### config.mk
export PLATFORM = ihp-sg13g2
export DESIGN_NAME = mem_arbiter_flat
export DESIGN_NICKNAME = d
export VERILOG_FILES = /design/src/rtl/mem_arbiter_if.sv /design/src/rtl/mem_arbiter.sv /design/src/flat_wrapper.sv
export SDC_FILE = /design/constraint.sdc
export NUM_CORES = 1
export LEC_CHECK = 0
export ABC_AREA = 1
export BUFFER_PORTS_ARGS = -buffer_cell sg13g2_buf_2
export CAP_MARGIN = 10
export CORE_ASPECT_RATIO = 0.5
export CORE_MARGIN = 30
export CORE_UTILIZATION = 42
export CTS_BUF_LIST = sg13g2_buf_4 sg13g2_buf_8
export DETAILED_ROUTE_END_ITERATION = 12
export PLACE_DENSITY_LB_ADDON = 0.25
export SYNTH_ARGS = -nofsm -noshare
export SYNTH_HDL_FRONTEND = slang
export SYNTH_SLANG_ARGS = --single-unit
export TNS_END_PERCENT = 50
### constraint.sdc
create_clock -name clk -period 1.1 [get_ports clk]
set_input_delay 0.33 -clock clk [delete_from_list [all_inputs] [get_ports clk]]
set_output_delay 0.33 -clock clk [all_outputs]
set_load 0.01 [all_outputs]
### src/rtl/mem_arbiter_if.sv
// Request/response bundle between the core's fetch/data ports, the
// arbiter and the shared memory. The slave modport is the arbiter's view.
// The master modport is the environment's view, i.e. the core plus the memory.
interface mem_arbiter_if #(
    parameter int XLEN = 32
);
    // fetch port
    logic            imem_req_valid;
    logic            imem_req_ready;
    logic [XLEN-1:0] imem_req_addr;
    logic            imem_resp_valid;
    logic [XLEN-1:0] imem_resp_data;
    // data port
    logic            dmem_req_valid;
    logic            dmem_req_ready;
    logic [XLEN-1:0] dmem_req_addr;
    logic [XLEN-1:0] dmem_req_data;
    logic            dmem_req_fcn;
    logic [2:0]      dmem_req_typ;
    logic            dmem_resp_valid;
    logic [XLEN-1:0] dmem_resp_data;
    // memory side
    logic            mem_req_valid;
    logic            mem_req_ready;
    logic [XLEN-1:0] mem_req_addr;
    logic [XLEN-1:0] mem_req_data;
    logic            mem_req_fcn;
    logic [2:0]      mem_req_typ;
    logic            mem_resp_valid;
    logic [XLEN-1:0] mem_resp_data;

    modport slave (
        input  imem_req_valid, imem_req_addr,
        output imem_req_ready, imem_resp_valid, imem_resp_data,
        input  dmem_req_valid, dmem_req_addr, dmem_req_data, dmem_req_fcn, dmem_req_typ,
        output dmem_req_ready, dmem_resp_valid, dmem_resp_data,
        output mem_req_valid, mem_req_addr, mem_req_data, mem_req_fcn, mem_req_typ,
        input  mem_req_ready, mem_resp_valid, mem_resp_data
    );

    modport master (
        output imem_req_valid, imem_req_addr,
        input  imem_req_ready, imem_resp_valid, imem_resp_data,
        output dmem_req_valid, dmem_req_addr, dmem_req_data, dmem_req_fcn, dmem_req_typ,
        input  dmem_req_ready, dmem_resp_valid, dmem_resp_data,
        input  mem_req_valid, mem_req_addr, mem_req_data, mem_req_fcn, mem_req_typ,
        output mem_req_ready, mem_resp_valid, mem_resp_data
    );
endinterface

### src/rtl/mem_arbiter.sv
// Round-robin arbiter sharing one single-ported memory between the fetch
// and data ports. It handles one transaction at a time, and a watchdog aborts
// a transaction whose response never arrives.
module mem_arbiter #(
    parameter int XLEN    = 32,
    parameter int TIMEOUT = 255,  // 0 disables the watchdog
    parameter int CNT_W   = 8     // TIMEOUT < 2**CNT_W
) (
    input  logic             clk,
    input  logic             rst,   // async, active low
    mem_arbiter_if.slave     bus,
    output logic             busy,
    output logic             bus_err
);
    typedef enum logic [1:0] {IDLE, REQ, WAIT} state_t;

    localparam logic OWN_I = 1'b0;
    localparam logic OWN_D = 1'b1;
    localparam logic [CNT_W-1:0] TO_LAST = CNT_W'((TIMEOUT == 0) ? 0 : TIMEOUT - 1);

    state_t            state;
    logic              owner;
    logic              last_grant;
    logic [CNT_W-1:0]  cnt;
    logic [XLEN-1:0]   lat_addr;
    logic [XLEN-1:0]   lat_data;
    logic              lat_fcn;
    logic [2:0]        lat_typ;

    logic              any_req;
    logic              pick_d;
    logic              grant;
    logic              resp_hit;
    logic              wd_hit;
    logic              done;
    logic [XLEN-1:0]   resp_data;

    // Grant selection, response routing and watchdog abort detection.
    // The grant is gated by rst so that every output stays low while reset is held.
    always_comb begin
        any_req   = bus.imem_req_valid || bus.dmem_req_valid;
        pick_d    = bus.dmem_req_valid && (!bus.imem_req_valid || last_grant == OWN_I);
        grant     = rst && (state == IDLE) && any_req;
        resp_hit  = (state == WAIT) && bus.mem_resp_valid;
        wd_hit    = (TIMEOUT != 0) && (state == REQ || state == WAIT) &&
                    (cnt == TO_LAST) && !resp_hit;
        done      = resp_hit || wd_hit;
        resp_data = resp_hit ? bus.mem_resp_data : '0;

        bus.imem_req_ready  = grant && !pick_d;
        bus.dmem_req_ready  = grant && pick_d;
        bus.imem_resp_valid = done && (owner == OWN_I);
        bus.dmem_resp_valid = done && (owner == OWN_D);
        bus.imem_resp_data  = (done && owner == OWN_I) ? resp_data : '0;
        bus.dmem_resp_data  = (done && owner == OWN_D) ? resp_data : '0;

        bus.mem_req_valid = (state == REQ);
        bus.mem_req_addr  = lat_addr;
        bus.mem_req_data  = lat_data;
        bus.mem_req_fcn   = lat_fcn;
        bus.mem_req_typ   = lat_typ;

        busy    = (state != IDLE);
        bus_err = wd_hit;
    end

    // Transaction FSM: latch the winner's request, issue it to memory, wait for response or abort.
    always_ff @(posedge clk or negedge rst) begin
        if (!rst) begin
            state      <= IDLE;
            owner      <= OWN_I;
            last_grant <= OWN_D;
            cnt        <= '0;
            lat_addr   <= '0;
            lat_data   <= '0;
            lat_fcn    <= 1'b0;
            lat_typ    <= 3'b000;
        end else begin
            case (state)
                IDLE: begin
                    if (any_req) begin
                        owner      <= pick_d;
                        last_grant <= pick_d;
                        cnt        <= '0;
                        state      <= REQ;
                        if (pick_d) begin
                            lat_addr <= bus.dmem_req_addr;
                            lat_data <= bus.dmem_req_data;
                            lat_fcn  <= bus.dmem_req_fcn;
                            lat_typ  <= bus.dmem_req_typ;
                        end else begin
                            // fetches are always word loads
                            lat_addr <= bus.imem_req_addr;
                            lat_data <= '0;
                            lat_fcn  <= 1'b0;
                            lat_typ  <= 3'b010;
                        end
                    end
                end
                REQ: begin
                    cnt <= (cnt == '1) ? cnt : cnt + 1'b1;
                    if (wd_hit)
                        state <= IDLE;
                    else if (bus.mem_req_ready)
                        state <= WAIT;
                end
                WAIT: begin
                    cnt <= (cnt == '1) ? cnt : cnt + 1'b1;
                    if (done)
                        state <= IDLE;
                end
                default: state <= IDLE;
            endcase
        end
    end
endmodule

### src/flat_wrapper.sv
// flat-port wrapper written by rule: the top's interface ports become plain ports
module mem_arbiter_flat 
#(
    parameter int XLEN    = 32,
    parameter int TIMEOUT = 255,                            
    parameter int CNT_W   = 8                          
)
  (clk, rst, busy, bus_err, bus_imem_req_valid, bus_imem_req_addr, bus_imem_req_ready, bus_imem_resp_valid, bus_imem_resp_data, bus_dmem_req_valid, bus_dmem_req_addr, bus_dmem_req_data, bus_dmem_req_fcn, bus_dmem_req_typ, bus_dmem_req_ready, bus_dmem_resp_valid, bus_dmem_resp_data, bus_mem_req_valid, bus_mem_req_addr, bus_mem_req_data, bus_mem_req_fcn, bus_mem_req_typ, bus_mem_req_ready, bus_mem_resp_valid, bus_mem_resp_data);
  mem_arbiter_if #(.XLEN(XLEN)) bus_i ();
  input  logic clk;
  input  logic rst;
  output logic busy;
  output logic bus_err;
  input wire logic [$bits(bus_i.imem_req_valid)-1:0] bus_imem_req_valid;
  input wire logic [$bits(bus_i.imem_req_addr)-1:0] bus_imem_req_addr;
  output wire logic [$bits(bus_i.imem_req_ready)-1:0] bus_imem_req_ready;
  output wire logic [$bits(bus_i.imem_resp_valid)-1:0] bus_imem_resp_valid;
  output wire logic [$bits(bus_i.imem_resp_data)-1:0] bus_imem_resp_data;
  input wire logic [$bits(bus_i.dmem_req_valid)-1:0] bus_dmem_req_valid;
  input wire logic [$bits(bus_i.dmem_req_addr)-1:0] bus_dmem_req_addr;
  input wire logic [$bits(bus_i.dmem_req_data)-1:0] bus_dmem_req_data;
  input wire logic [$bits(bus_i.dmem_req_fcn)-1:0] bus_dmem_req_fcn;
  input wire logic [$bits(bus_i.dmem_req_typ)-1:0] bus_dmem_req_typ;
  output wire logic [$bits(bus_i.dmem_req_ready)-1:0] bus_dmem_req_ready;
  output wire logic [$bits(bus_i.dmem_resp_valid)-1:0] bus_dmem_resp_valid;
  output wire logic [$bits(bus_i.dmem_resp_data)-1:0] bus_dmem_resp_data;
  output wire logic [$bits(bus_i.mem_req_valid)-1:0] bus_mem_req_valid;
  output wire logic [$bits(bus_i.mem_req_addr)-1:0] bus_mem_req_addr;
  output wire logic [$bits(bus_i.mem_req_data)-1:0] bus_mem_req_data;
  output wire logic [$bits(bus_i.mem_req_fcn)-1:0] bus_mem_req_fcn;
  output wire logic [$bits(bus_i.mem_req_typ)-1:0] bus_mem_req_typ;
  input wire logic [$bits(bus_i.mem_req_ready)-1:0] bus_mem_req_ready;
  input wire logic [$bits(bus_i.mem_resp_valid)-1:0] bus_mem_resp_valid;
  input wire logic [$bits(bus_i.mem_resp_data)-1:0] bus_mem_resp_data;
  assign bus_i.imem_req_valid = bus_imem_req_valid;
  assign bus_i.imem_req_addr = bus_imem_req_addr;
  assign bus_imem_req_ready = bus_i.imem_req_ready;
  assign bus_imem_resp_valid = bus_i.imem_resp_valid;
  assign bus_imem_resp_data = bus_i.imem_resp_data;
  assign bus_i.dmem_req_valid = bus_dmem_req_valid;
  assign bus_i.dmem_req_addr = bus_dmem_req_addr;
  assign bus_i.dmem_req_data = bus_dmem_req_data;
  assign bus_i.dmem_req_fcn = bus_dmem_req_fcn;
  assign bus_i.dmem_req_typ = bus_dmem_req_typ;
  assign bus_dmem_req_ready = bus_i.dmem_req_ready;
  assign bus_dmem_resp_valid = bus_i.dmem_resp_valid;
  assign bus_dmem_resp_data = bus_i.dmem_resp_data;
  assign bus_mem_req_valid = bus_i.mem_req_valid;
  assign bus_mem_req_addr = bus_i.mem_req_addr;
  assign bus_mem_req_data = bus_i.mem_req_data;
  assign bus_mem_req_fcn = bus_i.mem_req_fcn;
  assign bus_mem_req_typ = bus_i.mem_req_typ;
  assign bus_i.mem_req_ready = bus_mem_req_ready;
  assign bus_i.mem_resp_valid = bus_mem_resp_valid;
  assign bus_i.mem_resp_data = bus_mem_resp_data;
  mem_arbiter #(.XLEN(XLEN), .TIMEOUT(TIMEOUT), .CNT_W(CNT_W)) u_core (.clk(clk), .rst(rst), .bus(bus_i), .busy(busy), .bus_err(bus_err));
endmodule
==> metrics.yaml, run 1 <==
critical_path:
  cp_slowest_stage_delay_ps: 190
  crit_type: "reg -> out"
  critical_path_buf_inv_count: 5
  critical_path.top_delay_family: "buffers and inverters"
  crit_path_start_kind: "flop"
  end_kind: "output port"
  critPathRequiredTime_ps: 770
  worstPathArrival_ps: 1040
  timing.rr.start: "u_core.state[1]"
  cp_max_fo: 8
  cp_slowest_cell: "dfrbpq_2"
  crit_path_start: "u_core.state[0]"
  crit_chain: "inv_4 > nand2_2 > nor2_2 > inv_4 > buf_16 > buf_16 > nor3_2 > buf_2"
floorplan:
  die_area_um2: 38400
  die_w_um: 249
  die_h_um: 154
  io_pins: 277
  tap-cell-count: 0
  core_um2: 17100
  num_rows: 24
  start_util_pct: 43.8
logic_synthesis:
  yosysSeqAreaShare_pct: 52.4
  synth_area_leaders: "dfrbpq_1 52%, nand2_1 15%, nor3_1 8.2%, inv_1 6.7%, o21ai_1 4.7%"
  synth_area_um2: 7480
  syn-num-nets: 677
  yosys_register_bits: 80
  synth_top_area_share_pct: 52.4
  avgSynthCellArea_um2: 13.9
  synth_top_area_cell: "dfrbpq_1"
  syn_inst: 539
  yosys_warnings: 1
  yosysUniqueCellTypes: 20
cells_and_area:
  drive_above_1_share_pct: 48.9
  nFillCells: 855
  multi_input_area_um2: 3290
  nNetsFinal: 1060
  antennaDiodeCount: 0
  layout.area.seq_um2: 3930
  syn_to_final_growth_pct: 61.2
job:
  drv_cap: 0
placed_design:
  numPortBuffers: 276
  dp_hpwl_um: 22800
  gp_congestion: 0.630
detailed_routing:
  routed_wl_um: 26700
  drc: 0
  firstDrtPassIters: 6
  drtIter0Drc: 333
  ant_nets: 0
  vias: 4831
  via_per_inst: 5.25
  routedWlPerCell_um: 29.0
pwr:
  p_seq_share_pct: 47.0
  power_switching_mw: 3.92
  pwr-share-comb_pct: 38.8
  internal-power_mw: 9.11
  clock_power_share_pct: 14.2
  p_per_area_nw_per_um2: 1080
  vdd_drop_max_mv: 19.3
  switching_share_pct: 30.1
  p_leak_nw: 404
clock_network:
  cts_hold_buf: 0
  clockRootBuffer: "buf_8"
  htreeDepth: 4
  cts_tree: "done"
  cts_buffers: 17
  clk_latency_ps: 230
  cts.sinks: 80
  cts_max_path_buffers: 2
  clk_pin_slew_ps: 30
sta:
  max_freq_ghz: 0.730
  setup_viol: 77
  fin_skew_ps: 3.78
  rsz0062_at_grt: "true"
  tightest_slew_ps: 224
  final.setup.worst_slack_ps: -271
  setup_tns_ps: -15720
  drv_fanout: 1
  finalCritPeriodShare_pct: 125
  fin_crit_ps: 1370
  max_slew_margin_pct: 91.1
  drv_slew: 0
  holdWs_ps: 273
  hold_viol: 0
grt:
  overflow: 0
  grt_max_degree: 17
  antenna_found_initial: 0
  grt_pass1_vias: 4750
  grt_util_all_layers_pct: 8.77
  grt_pass1_wl_um: 37100
outcome:
  failed_checks: "fanout limit, setup timing"
  outcome: "complete, but fails checks"
min_path:
  hold_path_startpoint: "bus_dmem_req_typ[2]"
  hold_path.class: "in -> reg"
-- Yosys cell counts --
master,n
a21oi_1,8
a22oi_1,1
buf_1,16
buf_2,12
buf_4,1
buf_8,3
dfrbpq_1,80
inv_1,92
inv_4,1
nand2_1,159
nand2_2,2
nand2b_1,2
nand3_1,38
nand4_1,1
nor2_1,11
nor2_2,2
nor2b_1,2
nor3_1,68
nor3_2,1
o21ai_1,39
-- layout by cell type (no fill, tap or decap) --
cell type | netlist | routed
nand3_1 | 38 | 38
a21oi_2 | 0 | 1
dfrbpq_1 | 80 | 76
dfrbpq_2 | 0 | 4
o21ai_1 | 39 | 39
nand2_2 | 2 | 11
buf_8 | 3 | 38
nand2_1 | 159 | 150
nor2b_1 | 2 | 2
nor2_2 | 2 | 8
buf_2 | 12 | 302
nand4_1 | 1 | 1
buf_1 | 16 | 61
nor2_1 | 11 | 5
inv_2 | 0 | 2
inv_1 | 92 | 88
nor3_2 | 1 | 69
inv_4 | 1 | 3
nand2b_1 | 2 | 2
buf_16 | 0 | 2
a21oi_1 | 8 | 7
a22oi_1 | 1 | 1
buf_4 | 1 | 10
-- logic make-up after synthesis --
family | share of synthesized area (%)
buffers and inverters | 11.0
and+or+nand+nor | 30.8
AOI/OAI and AO/OA | 5.84
DFF | 52.4
-- per-stage QoR --
stage	util (%)	cell area, um^2	total power [mW]	worst slack (ps)	cells
floorplan	-	8060	8.44	-10.2	539
global placement	66.1	11300	10.8	-154	890
detailed placement	66.1	11300	10.9	-209	891
CTS	69.5	11900	12.9	-245	913
global route	70.7	12100	13.7	-347	920
finish	70.7	12100	13.0	-271	920
-- worst paths after layout --
check | end | slack (ps) | cells past startpoint
setup / recovery | bus_imem_resp_data[11] | -270 | 8
hold / removal | u_core.bus.mem_req_typ[2] | 270 | 3
setup reg to reg | u_core.bus.mem_req_addr[25] | -10 | 10
hold reg to reg | u_core.bus.mem_req_data[15] | 290 | 2
max in group asynchronous | u_core.bus.mem_req_addr[3] | 310 | 4
min in group asynchronous | u_core.last_grant | 450 | 2
-- what timing repair did --
action	4_1_cts	5_1_grt
hold endpoints to repair	0	0
endpoints found under the setup margin	85	119
pin swaps	6	18
setup buffers	6	7
gates resized for setup	31	27
-- metal layers --
metal	vias up	part of all wire, %	wire length, um	GRT usage [%]
Metal2	2215	62	16400	25.3
Metal4	0	2.2	587	0
Metal5	-	0	0	0
Metal3	98	36	9660	11.4
Metal1	2518	-	-	-
-- tightest hold or removal path: cells and delay by family --
kind | cells | cell delay [ps]
buf+inv | 2 | 90
compound gates | 1 | 50
-- state kept, by name, summed over array words and instances, names as in the netlist --
register,count
u_core.bus.mem_req_addr,32
u_core.bus.mem_req_data,32
u_core.cnt,8
u_core.bus.mem_req_typ,3
u_core.state,2
u_core.bus.mem_req_fcn,1
u_core.last_grant,1
u_core.owner,1
-- power groups by stage --
stage          clock network (mW)  logic (mW)  registers [mW]
2_1_floorplan                   0        2.10            6.34
3_3_place_gp                    0        4.64            6.12
3_5_place_dp                    0        4.77            6.14
4_1_cts                      1.87        4.90            6.12
5_1_grt                      1.97        5.49            6.21
6_report                     1.85        5.05            6.13
-- cell type report --
cell class / instances / share of cell area, %
Sequential cell: 80 / 32.6
Timing Repair Buffer: 396 / 32.5
Multi-Input combinational cell: 334 / 27.3
Inverter: 93 / 4.36
Clock buffer: 17 / 3.32
Power figures use the tool's default switching activity.
==> run 2: changes to the inputs <==
--- a/config.mk
+++ b/config.mk
@@ -14,6 +14,7 @@
 export CTS_BUF_LIST = sg13g2_buf_4 sg13g2_buf_8
 export DETAILED_ROUTE_END_ITERATION = 12
 export PLACE_DENSITY_LB_ADDON = 0.25
+export SKIP_CTS_REPAIR_TIMING = 1
 export SYNTH_ARGS = -nofsm -noshare
 export SYNTH_HDL_FRONTEND = slang
 export SYNTH_SLANG_ARGS = --single-unit
==> metrics.yaml, run 2 (synthesis gave the netlist of run 1 again) <==
sta:
  setup_viol: 78
  rsz0062_at_grt: "true"
  max_slew_margin_pct: 91.1
  max_freq_ghz: 0.730
  final.setup.worst_slack_ps: -269
  hold_viol: 0
  fin_skew_ps: 3.51
  fin_crit_ps: 1370
  drv_slew: 0
  drv_fanout: 1
  tightest_slew_ps: 224
  finalCritPeriodShare_pct: 124
grt:
  antenna_found_initial: 0
  grt_util_all_layers_pct: 8.66
  grt_pass1_wl_um: 36600
  overflow: 0
  grt_pass1_vias: 4740
  grt_max_degree: 17
pwr:
  internal-power_mw: 9.23
  switching_share_pct: 29.9
  pwr-share-comb_pct: 39.4
  clock_power_share_pct: 14.0
  p_seq_share_pct: 46.6
  power_switching_mw: 3.94
  p_per_area_nw_per_um2: 1080
  vdd_drop_max_mv: 19.7
  p_leak_nw: 401
  finalPower_mw: 13.2
clock_network:
  clk_pin_slew_ps: 30
  cts_max_path_buffers: 2
  cts_buffers: 17
  htreeDepth: 4
  clk_latency_ps: 230
  cts_tree: "done"
  clockRootBuffer: "buf_8"
  cts.sinks: 80
detailed_routing:
  vias: 4807
  wl_metal4_um: 390
  routed_wl_um: 26600
  wl_metal2_um: 16600
  drtIter0Drc: 321
  top_layer_used: "Metal4"
  routedWlPerCell_um: 29.1
  firstDrtPassIters: 4
  ant_nets: 0
  via_per_inst: 5.25
  drc: 0
  wl_metal3_um: 9660
critical_path:
  critPathRequiredTime_ps: 770
  crit_path_start_kind: "flop"
  worstPathArrival_ps: 1040
  end_kind: "output port"
  rrSetupSlack_ps: -50
  crit_type: "reg -> out"
  reg2regPathDepth: 10
  cp_max_fo: 8
min_path:
  hold_path_depth: 3
  hold_path.class: "in -> reg"
placed_design:
  numPortBuffers: 276
  dpl-instance-area_um2: 11300
  dp_hpwl_um: 22800
  gp_congestion: 0.630
floorplan:
  start_util_pct: 43.8
  core_um2: 17100
  num_rows: 24
  die_h_um: 154
  die_w_um: 249
  die_area_um2: 38400
  tap-cell-count: 0
  io_pins: 277
cells_and_area:
  final_cell_mix: "300 x buf_2, 150 x nand2_1, 86 x inv_1"
  layout.area.seq_um2: 3930
  multi_input_area_um2: 3290
  antennaDiodeCount: 0
  final_common_cell: "buf_2"
  syn_to_final_growth_pct: 62.3
  final_area_um2: 12100
  nNetsFinal: 1056
  nFillCells: 852
  drive_above_1_share_pct: 49.6
outcome:
  outcome: "complete, but fails checks"
  failed_checks: "fanout limit, setup timing"
job:
  drv_cap: 0
run 2: layer usage:
metal	track usage, %	vias up
Metal1	-	2512
Metal2	24.9	2207
Metal3	11.3	88
Metal4	0	0
Metal5	0	-
run 2: final cells by class:
cell class | instances | share of cell area [%]
Timing Repair Buffer | 392 | 32.9
Multi-Input combinational cell | 334 | 27.1
Clock buffer | 17 | 3.30
Sequential cell | 80 | 32.3
Inverter | 93 | 4.39
run 2: power by group through the flow:
stage / combinational, mW / sequential, mW / clock, mW
final: 5.19 / 6.13 / 1.85
after global routing: 5.63 / 6.21 / 1.97
after CTS: 4.79 / 6.12 / 1.87
after detailed placement: 4.77 / 6.14 / 0
after global placement: 4.64 / 6.12 / 0
after floorplan: 2.10 / 6.34 / 0
run 2: worst paths after layout:
check | startpoint | endpoint
min reg2reg | u_core.bus.mem_req_data[15] | u_core.bus.mem_req_data[15]
max reg2reg | u_core.state[1] | u_core.bus.mem_req_addr[25]
min in group asynchronous | rst | u_core.last_grant
max in group asynchronous | rst | u_core.bus.mem_req_addr[3]
min | bus_dmem_req_typ[2] | u_core.bus.mem_req_typ[2]
max | u_core.state[0] | bus_imem_resp_data[11]
run 2: metrics by stage:
step | worst slack [ps] | setup TNS [ps] | instances | util (%) | hold WS (ps)
final | -269 | -15860 | 916 | 71.1 | 274
after global routing | -340 | -22290 | 916 | 71.1 | 257
after CTS | -324 | -20090 | 908 | 68.5 | 259
after detailed placement | -209 | -16170 | 891 | 66.1 | 280
after global placement | -154 | -11920 | 890 | 66.1 | 275
after floorplan | -10.2 | -27.3 | 539 | - | 275
run 2: worst max-delay path: stages (launching register included):
cell and delay, ps:
dfrbpq_2 190, inv_4 30, nand2_2 50, nor2_2 80
inv_4 70, buf_16 90, buf_8 90, nor3_2 90
buf_2 120
